==> src/rtl/hazard_pkg.sv <==
// Shared definitions for the pipeline hazard controller: FSM state
// encoding, default wait budget, the hard-wired zero register index and
// a small operand-match helper used by load-use detection.
package hazard_pkg;

  typedef enum logic [1:0] {
    RUN      = 2'd0,
    MEM_WAIT = 2'd1,
    ERR      = 2'd2
  } hazard_state_e;

  localparam int unsigned MAX_WAIT_DEF = 255;
  localparam logic [4:0]  REG_X0       = 5'd0;

  // True when the ID instruction actually reads src and src names dst.
  function automatic logic src_match(input logic       use_src,
                                     input logic [4:0] src,
                                     input logic [4:0] dst);
    return use_src & (src == dst);
  endfunction

endpackage

==> src/rtl/sat_counter.sv <==
// Saturating up-counter: counts cycles with inc=1 and sticks at all-ones
// instead of wrapping, so a long run never reports a misleadingly small value.
module sat_counter #(
  parameter int unsigned W = 32
) (
  input  logic         clk,
  input  logic         rstn,
  input  logic         inc,
  output logic [W-1:0] count
);

  localparam logic [W-1:0] ALL_ONES = {W{1'b1}};

  logic [W-1:0] count_r;

  // Increment on request unless already saturated.
  always_ff @(posedge clk or negedge rstn) begin
    if (!rstn) begin
      count_r <= {W{1'b0}};
    end else if (inc && (count_r != ALL_ONES)) begin
      count_r <= count_r + W'(1);
    end else begin
      count_r <= count_r;
    end
  end

  assign count = count_r;

endmodule

==> src/rtl/hazard_ctrl.sv <==
// Pipeline hazard and stall controller for the five-stage core.
// Resolves data-memory waits (highest priority), EX-stage redirects and
// ID/EX load-use hazards, and drives the hold/bubble controls of the four
// pipeline registers plus the PC hold. Controls are combinational so the
// pipe reacts in the same cycle; FSM, wait counter, error flag and
// performance counters are registered.
module hazard_ctrl
  import hazard_pkg::*;
#(
  parameter int unsigned MAX_WAIT = MAX_WAIT_DEF,
  parameter int unsigned CNT_W    = 32
) (
  input  logic             clk,
  input  logic             rstn,
  input  logic [4:0]       rs1_l1,
  input  logic [4:0]       rs2_l1,
  input  logic             use_rs1_l1,
  input  logic             use_rs2_l1,
  input  logic [4:0]       rd_l2,
  input  logic             load_l2,
  input  logic             jump_l2,
  input  logic             load_l3,
  input  logic             store_l3,
  input  logic             dmem_ready,
  output logic             pc_hold,
  output logic             block_l1,
  output logic             block_l2,
  output logic             block_l3,
  output logic             block_l4,
  output logic             clear_l1,
  output logic             clear_l2,
  output logic             clear_l3,
  output logic             clear_l4,
  output logic             mem_err,
  output logic [CNT_W-1:0] stall_cnt,
  output logic [CNT_W-1:0] flush_cnt
);

  localparam int unsigned      WAIT_W    = $clog2(MAX_WAIT + 1);
  localparam logic [WAIT_W-1:0] WAIT_LAST = WAIT_W'(MAX_WAIT - 1);
  localparam logic [WAIT_W-1:0] WAIT_TOP  = WAIT_W'(MAX_WAIT);

  hazard_state_e     state_r;
  hazard_state_e     state_nxt_s;
  logic [WAIT_W-1:0] wait_cnt_r;
  logic [WAIT_W-1:0] wait_cnt_nxt_s;
  logic              mem_err_r;

  logic mem_busy_s;
  logic lu_hit_s;
  logic timeout_s;
  logic flush_s;

  assign mem_busy_s = (load_l3 | store_l3) & ~dmem_ready;

  // x0 never carries a real dependency, so a load targeting it never stalls.
  assign lu_hit_s = load_l2 & (rd_l2 != REG_X0) &
                    (src_match(use_rs1_l1, rs1_l1, rd_l2) |
                     src_match(use_rs2_l1, rs2_l1, rd_l2));

  // This busy cycle is the last one tolerated before declaring a timeout.
  assign timeout_s = mem_busy_s & (wait_cnt_r == WAIT_LAST);

  // Next FSM state: a busy memory enters/holds the wait, ERR is sticky.
  always_comb begin
    state_nxt_s = state_r;
    case (state_r)
      RUN, MEM_WAIT: begin
        if (timeout_s) begin
          state_nxt_s = ERR;
        end else if (mem_busy_s) begin
          state_nxt_s = MEM_WAIT;
        end else begin
          state_nxt_s = RUN;
        end
      end
      ERR:     state_nxt_s = ERR;
      default: state_nxt_s = RUN;
    endcase
  end

  // Wait counter: consecutive busy cycles, restarting after any idle cycle.
  always_comb begin
    wait_cnt_nxt_s = wait_cnt_r;
    if (!mem_busy_s) begin
      wait_cnt_nxt_s = {WAIT_W{1'b0}};
    end else if (wait_cnt_r != WAIT_TOP) begin
      wait_cnt_nxt_s = wait_cnt_r + WAIT_W'(1);
    end else begin
      wait_cnt_nxt_s = wait_cnt_r;
    end
  end

  // FSM, wait counter and sticky error flag registers.
  always_ff @(posedge clk or negedge rstn) begin
    if (!rstn) begin
      state_r    <= RUN;
      wait_cnt_r <= {WAIT_W{1'b0}};
      mem_err_r  <= 1'b0;
    end else begin
      state_r    <= state_nxt_s;
      wait_cnt_r <= wait_cnt_nxt_s;
      mem_err_r  <= mem_err_r | (state_nxt_s == ERR);
    end
  end

  // Prioritised pipeline controls: memory stall/error, redirect, load-use.
  always_comb begin
    pc_hold  = 1'b0;
    block_l1 = 1'b0;
    block_l2 = 1'b0;
    block_l3 = 1'b0;
    block_l4 = 1'b0;
    clear_l1 = 1'b0;
    clear_l2 = 1'b0;
    clear_l3 = 1'b0;
    clear_l4 = 1'b0;
    flush_s  = 1'b0;
    if (!rstn) begin
      pc_hold = 1'b0;
    end else if ((state_r == ERR) || mem_busy_s) begin
      // Freeze IF..MEM; WB receives a bubble so the stalled access never retires twice.
      pc_hold  = 1'b1;
      block_l1 = 1'b1;
      block_l2 = 1'b1;
      block_l3 = 1'b1;
      clear_l4 = 1'b1;
    end else if (jump_l2) begin
      // Squash the two younger instructions; any load-use stall is moot.
      clear_l1 = 1'b1;
      clear_l2 = 1'b1;
      flush_s  = 1'b1;
    end else if (lu_hit_s) begin
      pc_hold  = 1'b1;
      block_l1 = 1'b1;
      clear_l2 = 1'b1;
    end else begin
      pc_hold = 1'b0;
    end
  end

  assign mem_err = mem_err_r;

  sat_counter #(.W(CNT_W)) u_stall_cnt (
    .clk   (clk),
    .rstn  (rstn),
    .inc   (pc_hold),
    .count (stall_cnt)
  );

  sat_counter #(.W(CNT_W)) u_flush_cnt (
    .clk   (clk),
    .rstn  (rstn),
    .inc   (flush_s),
    .count (flush_cnt)
  );

endmodule

==> config.mk <==
export PLATFORM = asap7
export DESIGN_NAME = hazard_ctrl
export DESIGN_NICKNAME = d
export VERILOG_FILES = /design/src/rtl/hazard_pkg.sv /design/src/rtl/sat_counter.sv /design/src/rtl/hazard_ctrl.sv
export SDC_FILE = /design/constraint.sdc
export NUM_CORES = 1
export LEC_CHECK = 0
export ABC_AREA = 1
export ABC_CLOCK_PERIOD_IN_PS = 840
export BUFFER_PORTS_ARGS = -buffer_cell BUFx2_ASAP7_75t_R
export CAP_MARGIN = 20
export CORE_MARGIN = 1.5
export CORE_UTILIZATION = 50
export CORNER = BC
export CTS_CLUSTER_SIZE = 24
export DETAILED_ROUTE_END_ITERATION = 10
export GPL_TIMING_DRIVEN = 1
export PLACE_DENSITY = 0.69
export SLEW_MARGIN = 20
export SYNTH_ARGS = -nofsm -noshare
export SYNTH_HDL_FRONTEND = slang
export SYNTH_HIERARCHICAL = 1
export SYNTH_MINIMUM_KEEP_SIZE = 0
export SYNTH_SLANG_ARGS = --single-unit
==> constraint.sdc <==
# times in ps, capacitances in fF
create_clock -name clk -period 840 [get_ports clk]
set_clock_uncertainty 15 [all_clocks]
set_input_delay 168 -clock clk [delete_from_list [all_inputs] [get_ports clk]]
set_output_delay 168 -clock clk [all_outputs]
set_load 1 [all_outputs]
==> asap7_excerpts/config.mk <==
# Some lines of asap7/config.mk
# The design's config.mk overrides what is set with ?=.
export DONT_USE_CELLS          = *x1p*_ASAP7* *xp*_ASAP7*
export DONT_USE_CELLS          += SDF* ICG*
export PLACE_DENSITY ?= 0.60
export MIN_ROUTING_LAYER       ?= M2
export MIN_CLK_ROUTING_LAYER   ?= M4
export MAX_ROUTING_LAYER       ?= M7
==> asap7_excerpts/tech.lef <==
# Some lines of asap7/lef/asap7_tech_1x_201209.lef
LAYER M1
  TYPE ROUTING ;
  DIRECTION VERTICAL ;
  PITCH 0.036 ;
  WIDTH 0.018 ;
END M1
LAYER M2
  TYPE ROUTING ;
  DIRECTION HORIZONTAL ;
  WIDTH 0.018 ;
  PITCH 0.045 0.036 ;
END M2
LAYER M3
  TYPE ROUTING ;
  DIRECTION VERTICAL ;
  PITCH 0.036 ;
  WIDTH 0.018 ;
END M3
LAYER M4
  TYPE ROUTING ;
  DIRECTION HORIZONTAL ;
  PITCH 0.048 ;
  WIDTH 0.024 ;
END M4
LAYER M5
  TYPE ROUTING ;
  DIRECTION VERTICAL ;
  PITCH 0.048 ;
  WIDTH 0.024 ;
END M5
LAYER M6
  TYPE ROUTING ;
  DIRECTION HORIZONTAL ;
  PITCH 0.064 ;
  WIDTH 0.032 ;
END M6
LAYER M7
  TYPE ROUTING ;
  DIRECTION VERTICAL ;
  PITCH 0.064 ;
  WIDTH 0.032 ;
  TYPE ROUTING ;
  DIRECTION VERTICAL ;
END M7
# Some lines of asap7/lef/asap7sc7p5t_28_R_1x_220121a.lef
SITE asap7sc7p5t
  CLASS CORE ;
  SIZE 0.054 BY 0.270 ;
END asap7sc7p5t
==> asap7_excerpts/setRC.tcl <==
# Some lines of asap7/setRC.tcl
# Resistance in kohm and capacitance in fF, per um of wire. Final timing uses extracted values instead.
set_layer_rc -layer M2 -resistance 4.62311E-02 -capacitance 1.84542E-01
set_layer_rc -layer M3 -resistance 3.63251E-02 -capacitance 1.53955E-01
set_layer_rc -layer M4 -resistance 2.03083E-02 -capacitance 1.89434E-01
set_layer_rc -layer M5 -resistance 1.93005E-02 -capacitance 1.71593E-01
set_layer_rc -layer M6 -resistance 1.18619E-02 -capacitance 1.76146E-01
set_layer_rc -layer M7 -resistance 1.25311E-02 -capacitance 1.47030E-01
set_wire_rc -signal -resistance 3.23151E-02 -capacitance 1.73323E-01
set_wire_rc -clock -resistance 5.13971E-02 -capacitance 1.44549E-01
==> asap7_excerpts/cells.lib <==
/* Excerpt of the cell library that the flow read, with its values unchanged. It holds, for a
   selection of cell families, the type with the most total area after synthesis. Some cells of the
   worst setup path after synthesis are included. Some of that path's arcs have their delay table,
   with only the index points near the path's slews and loads. Of an arc's conditions, only those
   that set its delay on the path are kept. Further tables are examples, with their first few index
   points only. Units and nominal conditions, the same in each file, are given once. Everything else
   is left out. */
/* asap7/lib/NLDM/asap7sc7p5t_INVBUF_RVT_FF_nldm_220122.lib.gz */
library (asap7sc7p5t_INVBUF_RVT_FF_nldm_211120) {
  delay_model : table_lookup;
  capacitive_load_unit (1,ff);
  leakage_power_unit : "1pW";
  time_unit : "1ps";
  voltage_unit : "1V";
  input_threshold_pct_fall : 50;
  input_threshold_pct_rise : 50;
  nom_temperature : 0;
  nom_voltage : 0.77;
  output_threshold_pct_fall : 50;
  output_threshold_pct_rise : 50;
  slew_lower_threshold_pct_fall : 10;
  slew_lower_threshold_pct_rise : 10;
  slew_upper_threshold_pct_fall : 90;
  slew_upper_threshold_pct_rise : 90;
  operating_conditions (PVT_0P77V_0C) {
    process : 1;
    temperature : 0;
    voltage : 0.77;
  }
  lu_table_template (delay_template_7x7_x1) {
    variable_1 : input_net_transition;
    variable_2 : total_output_net_capacitance;
  }
  cell (BUFx2_ASAP7_75t_R) {
    area : 0.0729;
    pin (Y) {
      direction : output;
      function : "A";
      timing () {
        related_pin : "A";
        timing_sense : positive_unate;
        timing_type : combinational;
        cell_rise (delay_template_7x7_x1) {
          index_1 ("10, 20, 40");
          index_2 ("1.44, 2.88");
          values ( \
            "14.375, 16.6819", \
            "17.1077, 19.4002", \
            "20.8177, 23.184" \
          );
        }
      }
    }
    pin (A) {
      direction : input;
      capacitance : 0.577042;
      rise_capacitance : 0.577042;
      fall_capacitance : 0.576706;
    }
  }
  cell (INVx1_ASAP7_75t_R) {
    area : 0.04374;
    leakage_power () {
      value : 32.6162;
    }
    pin (Y) {
      direction : output;
      function : "!A";
      timing () {
        related_pin : "A";
        timing_sense : negative_unate;
        timing_type : combinational;
        cell_fall (delay_template_7x7_x1) {
          index_1 ("5, 10, 20, 40");
          index_2 ("0.72, 1.44");
          values ( \
            "4.69356, 6.37879", \
            "5.91043, 7.93671", \
            "7.4414, 10.1602", \
            "9.35102, 13.0167" \
          );
        }
      }
    }
    pin (A) {
      direction : input;
      capacitance : 0.683716;
      rise_capacitance : 0.683678;
      fall_capacitance : 0.683716;
    }
  }
  cell (INVx2_ASAP7_75t_R) {
    area : 0.05832;
    pin (Y) {
      direction : output;
      function : "!A";
      timing () {
        related_pin : "A";
        timing_sense : negative_unate;
        timing_type : combinational;
        cell_rise (delay_template_7x7_x1) {
          index_1 ("20, 40");
          index_2 ("1.44, 2.88, 5.76");
          values ( \
            "8.25895, 11.2629, 15.8389", \
            "10.978, 14.9511, 21.1601" \
          );
        }
      }
    }
    pin (A) {
      direction : input;
      capacitance : 1.32045;
      rise_capacitance : 1.31949;
      fall_capacitance : 1.32045;
    }
  }
}
/* asap7/lib/NLDM/asap7sc7p5t_OA_RVT_FF_nldm_211120.lib.gz */
library (asap7sc7p5t_OA_RVT_FF_nldm_211120) {
  lu_table_template (delay_template_7x7_x1) {
    variable_1 : input_net_transition;
    variable_2 : total_output_net_capacitance;
  }
  cell (OA21x2_ASAP7_75t_R) {
    area : 0.10206;
    pin (Y) {
      direction : output;
      function : "(A1 * B) + (A2 * B)";
      timing () {
        related_pin : "A1";
        timing_sense : positive_unate;
        timing_type : combinational;
        cell_rise (delay_template_7x7_x1) {
          index_1 ("20, 40");
          index_2 ("1.44, 2.88, 5.76");
          values ( \
            "20.0816, 22.6091, 26.9702", \
            "24.225, 26.8158, 31.2289" \
          );
        }
      }
    }
    pin (A1) {
      direction : input;
      capacitance : 0.618357;
      rise_capacitance : 0.61012;
      fall_capacitance : 0.618357;
    }
    pin (A2) {
      direction : input;
      capacitance : 0.64849;
      rise_capacitance : 0.64849;
      fall_capacitance : 0.648421;
    }
    pin (B) {
      direction : input;
      capacitance : 0.636321;
      rise_capacitance : 0.636321;
      fall_capacitance : 0.629252;
    }
  }
  cell (OAI21x1_ASAP7_75t_R) {
    area : 0.11664;
    pin (Y) {
      direction : output;
      function : "(!A1 * !A2) + (!B)";
      timing () {
        related_pin : "B";
        timing_sense : negative_unate;
        timing_type : combinational;
        when : "(!A1 * A2)";
        cell_fall (delay_template_7x7_x1) {
          index_1 ("5, 10, 20");
          index_2 ("2.88, 5.76");
          values ( \
            "10.8912, 16.7177", \
            "12.2977, 18.1639", \
            "15.2334, 21.1872" \
          );
        }
      }
    }
    pin (A1) {
      direction : input;
      capacitance : 1.23921;
      rise_capacitance : 1.23921;
      fall_capacitance : 1.22492;
    }
    pin (A2) {
      direction : input;
      capacitance : 1.07892;
      rise_capacitance : 1.07761;
      fall_capacitance : 1.07892;
    }
    pin (B) {
      direction : input;
      capacitance : 1.37889;
      rise_capacitance : 1.37827;
      fall_capacitance : 1.37889;
    }
  }
}
/* asap7/lib/NLDM/asap7sc7p5t_SIMPLE_RVT_FF_nldm_211120.lib.gz */
library (asap7sc7p5t_SIMPLE_RVT_FF_nldm_250407) {
  power_lut_template (power_template_7x7) {
    variable_1 : input_transition_time;
    variable_2 : total_output_net_capacitance;
  }
  cell (NAND2x1_ASAP7_75t_R) {
    area : 0.08748;
    cell_leakage_power : 73.0228;
    leakage_power () {
      value : 73.0228;
    }
    pin (Y) {
      direction : output;
      function : "(!A) + (!B)";
    }
    pin (A) {
      direction : input;
      capacitance : 1.07898;
      rise_capacitance : 1.07898;
      fall_capacitance : 1.04531;
    }
    pin (B) {
      direction : input;
      capacitance : 1.08055;
      rise_capacitance : 1.07894;
      fall_capacitance : 1.08055;
    }
  }
  cell (NOR2x1_ASAP7_75t_R) {
    area : 0.08748;
    cell_leakage_power : 45.8729;
    leakage_power () {
      value : 45.8729;
    }
    pin (Y) {
      direction : output;
      function : "(!A * !B)";
      internal_power () {
        related_pin : "B";
        rise_power (power_template_7x7) {
          index_1 ("5, 10, 20");
          index_2 ("0.72, 1.44");
          values ( \
            "0.582777, 0.596245", \
            "0.567803, 0.578972", \
            "0.565157, 0.570824" \
          );
        }
      }
    }
    pin (A) {
      direction : input;
      capacitance : 1.08944;
      rise_capacitance : 1.05275;
      fall_capacitance : 1.08944;
    }
    pin (B) {
      direction : input;
      capacitance : 1.10419;
      rise_capacitance : 1.10419;
      fall_capacitance : 1.10223;
    }
  }
  cell (XOR2x2_ASAP7_75t_R) {
    area : 0.16038;
    cell_leakage_power : 157.72;
    leakage_power () {
      value : 157.72;
    }
    pin (Y) {
      direction : output;
      function : "(A * !B) + (!A * B)";
    }
    pin (A) {
      direction : input;
      capacitance : 0.995826;
      rise_capacitance : 0.918719;
      fall_capacitance : 0.995826;
    }
    pin (B) {
      direction : input;
      capacitance : 1.08174;
      rise_capacitance : 1.08174;
      fall_capacitance : 1.0752;
    }
  }
}
/* asap7/lib/NLDM/asap7sc7p5t_SEQ_RVT_FF_nldm_220123.lib */
library (asap7sc7p5t_SEQ_RVT_FF_nldm_220123) {
  power_lut_template (passive_power_template_7x1) {
    variable_1 : input_transition_time;
  }
  cell (DFFASRHQNx1_ASAP7_75t_R) {
    area : 0.37908;
    leakage_power () {
      value : 190.671;
    }
    pin (QN) {
      direction : output;
      function : "IQN";
    }
    pin (CLK) {
      direction : input;
      capacitance : 0.503152;
      rise_capacitance : 0.503152;
      fall_capacitance : 0.502958;
      internal_power () {
        when : "(!D * !RESETN * !SETN * !QN)";
        rise_power (passive_power_template_7x1) {
          index_1 ("5, 10, 20");
          values ( \
            "0.3345, 0.32966, 0.324972" \
          );
        }
      }
    }
    pin (D) {
      direction : input;
      capacitance : 0.623429;
      rise_capacitance : 0.623429;
      fall_capacitance : 0.620511;
    }
    pin (RESETN) {
      direction : input;
      capacitance : 0.802909;
      rise_capacitance : 0.802909;
      fall_capacitance : 0.800303;
    }
    pin (SETN) {
      direction : input;
      capacitance : 1.16446;
      rise_capacitance : 1.16211;
      fall_capacitance : 1.16446;
    }
    ff (IQN,IQNN) {
      clear : "!SETN";
      clocked_on : "CLK";
      next_state : "!D";
      preset : "!RESETN";
    }
  }
}
* The excerpt's cells in the synthesized netlist
** Instances and area
- DFFASRHQNx1 :: count 75, area 28.431 um^2
- NOR2x1 :: count 120, area 10.498 um^2
- NAND2x1 :: count 114, area 9.973 um^2
- XOR2x2 :: count 50, area 8.019 um^2
- INVx1 :: count 101, area 4.418 um^2
- OAI21x1 :: count 32, area 3.732 um^2
- OA21x2 :: count 4, area 0.408 um^2
- BUFx2 :: count 5, area 0.364 um^2
- INVx2 :: count 5, area 0.292 um^2
- other types (20) :: count 183, area 24.713 um^2
- total :: count 689, area 90.848 um^2

* Worst setup path after synthesis, arc by arc
No wires, ideal clock.
** Start of the path
- Path kind :: input -> output
- Input arrival :: 168.0 ps
** Arcs
- INVx1 :: arc A -> Y, edges fall -> rise, input transition 0.0 ps, fanout 1, load capacitance 1.38 fF, arc delay 5.3 ps
- OAI21x1 :: arc B -> Y, edges rise -> fall, input transition 9.0 ps, fanout 4, load capacitance 4.25 fF, arc delay 14.8 ps
- INVx2 :: arc A -> Y, edges fall -> rise, input transition 23.3 ps, fanout 9, load capacitance 5.47 fF, arc delay 16.2 ps
- OA21x2 :: arc A1 -> Y, edges rise -> rise, input transition 21.0 ps, fanout 4, load capacitance 2.84 fF, arc delay 22.8 ps
- INVx1 :: arc A -> Y, edges rise -> fall, input transition 12.9 ps, fanout 1, load capacitance 1.38 fF, arc delay 8.4 ps
- OAI21x1 :: arc B -> Y, edges fall -> rise, input transition 10.1 ps, fanout 3, load capacitance 2.91 fF, arc delay 9.3 ps
- BUFx2 :: arc A -> Y, edges rise -> rise, input transition 23.3 ps, fanout 1, load capacitance 1.00 fF, arc delay 17.0 ps
** End of the path
- Data arrival time :: 261.8 ps
- Required time :: 657.0 ps
- Path slack :: 395.2 ps

==> results.json <==
{
  "status": "completed",
  "root_buffer": "BUFx4",
  "p_leak_nw": 57.8,
  "cts_sinks": 75,
  "pwr_density_cell_mw_per_mm2": 3810,
  "cts_buffer_depth": 2,
  "async_reset_ff_frac": 1.00,
  "areaGrowthSynthToFinish_pct": 14.3,
  "die_w_um": 16.5,
  "layout-drive-gt1-share": 0.320,
  "rsz0062_at_grt": "no",
  "cts_tree": "built",
  "hold_violations": 0,
  "synth_seq_cells": 75,
  "num_rows": 49,
  "final_cell_mix": "NOR2x1, NAND2x1, INVx1",
  "m2Wirelength_um": 761,
  "hold_buffers": 0,
  "fin_setup_tns_ps": 0,
  "initial_core_util": 0.511,
  "numPortBuffers": 95,
  "fin_nets": 882,
  "synth.distinct_cells": 29,
  "grt_max_degree": 55,
  "drt_wl_total_um": 1740,
  "postCtsSetupBuffers": 0,
  "startpoint_type": "input port",
  "maxSlewViolCount": 0,
  "diodes": 0,
  "synth.avg_cell_area_um2": 0.132,
  "synth_warnings": 34,
  "wl_per_cell_um": 1.82,
  "worstMarginPinSlew_ps": 137,
  "overflow": 0,
  "clk_pin_slew_ps": 17,
  "hold_path.class": "reg -> reg",
  "routed-via-count": 5860,
  "cp-end-kind": "output pin",
  "first_pass_iters": 2,
  "period_minus_slack_ps": 490,
  "groute.usage.overall": 0.0803,
  "arrival_ps": 307,
  "worstSetupPathType": "in -> out",
  "totalPowerFinal_uw": 395,
  "synth_top_flop_cell": "DFFASRHQNx1",
  "layout_commonest_cell": "NOR2x1",
  "wl_m3_um": 786,
  "synth.cell_area_um2": 90.8,
  "worstPathRequired_ps": 657,
  "path_max_fanout": 25,
  "cts_buffers": 9,
  "first_iter_violations": 90,
  "cts_htree_levels": 3,
  "core_area_um2": 178,
  "gp_congestion": 0.544,
  "route.detailed.drc": 0,
  "setup_viol": 0,
  "via_per_inst": 6.10,
  "slew_headroom": 0.573,
  "syn_inst": 689,
  "ir_drop_uv": 1660,
  "fp.dieH_um": 16.5,
  "io_pins": 98,
  "grt_pass1_wl_um": 2820,
  "die_area_um2": 272,
  "cts.repair.resized": 0,
  "drtAntennaViolNets": 0,
  "m4_length_um": 144,
  "dp_hpwl_um": 1440,
  "grt_pass1_vias": 5646,
  "max_freq_mhz": 2040,
  "insertion_delay_ps": 48,
  "max-cap-violations": 0,
  "timing.final.crit_share": 0.583,
  "synth-seq-area-share": 0.313
}
cell type report:
cell class                      count  area, µm²
Fill cell                        1022       74.1
Multi-Input combinational cell    490       55.5
Sequential cell                    75       28.4
Timing Repair Buffer               98       7.19
Inverter                          107       4.78
Tie cell                           77       3.37
Tap cell                           98       2.86
Clock buffer                       14       1.65
Clock inverter                      1     0.0729
power by group:
group / internal [mW] / total, mW / switching, mW / leakage, nW
Combinational: 0.0651 / 0.152 / 0.0867 / 48.1
Clock: 0.0478 / 0.0938 / 0.0460 / 1.35
Sequential: 0.121 / 0.150 / 0.0289 / 8.31
Total: 0.233 / 0.395 / 0.162 / 57.8
registers in the layout, indices dropped and copies added (netlist names):
name,count
mem_err,1
wait_cnt_r,8
u_stall_cnt/count,32
state_r,2
u_flush_cnt/count,32
per-layer routing:
layer,global-route usage,share of wire
M2,0.202,0.44
M3,0.148,0.45
M4,0.0229,0.083
M5,0.0206,0.029
M6,0,0
M7,0,0
through the flow:
step,setup WS (ps),hold WS [ps],utilization,std cells,instance area [µm²]
floorplan,395,21.0,-,762,94.0
global placement,356,22.5,0.574,945,102
detailed placement,354,21.9,0.574,945,102
CTS,353,22.9,0.584,960,104
global route,342,23.5,0.584,960,104
finish,350,22.4,0.584,960,104
worst max-delay path: stages:
cell     delay, ps
BUFx2           33
OA21x2          30
INVx1            9
OAI21x1         27
BUFx2           25
cell usage after synthesis (4+ instances only):
master       count  area, µm²
AND2x2          15       1.31
AND3x1           5      0.437
AO21x1           7      0.612
AOI21x1         20       2.33
BUFx12f          4       1.05
BUFx2            5      0.365
BUFx6f           4      0.583
DFFASRHQNx1     75       28.4
INVx1          101       4.42
INVx2            5      0.292
NAND2x1        114       9.97
NAND2x2         48       7.00
NAND3x1         10       1.60
NOR2x1         120       10.5
NOR2x2          21       3.06
NOR3x1          19       3.05
OA21x2           4      0.408
OAI21x1         32       3.73
XNOR2x2         13       2.08
XOR2x2          50       8.02
final timing paths:
| path | start | to | slack [ps] | depth (start not counted) |
|---|---|---|---|---|
| max | rstn | pc_hold | 350 | 5 |
| min | mem_err | mem_err | 22 | 1 |
| max reg2reg | state_r[1] | u_stall_cnt/count[13] | 535 | 10 |
| min reg2reg | mem_err | mem_err | 22 | 1 |
| max in group asynchronous | rstn | u_stall_cnt/count[16] | 593 | 2 |
| min in group asynchronous | rstn | u_stall_cnt/count[23] | 110 | 1 |
kinds of logic (layout without fill, tap and decap cells):
family / count (synthesis) / in the layout / share of synthesized area
flops: 75 / 75 / 0.313
buf+inv: 120 / 220 / 0.0746
other cells: 4 / 77 / 0.00193
xor+xnor: 64 / 64 / 0.113
simple gates: 362 / 362 / 0.418
compound gates: 64 / 64 / 0.0793
No activity file was read; power rests on OpenSTA's default activity.
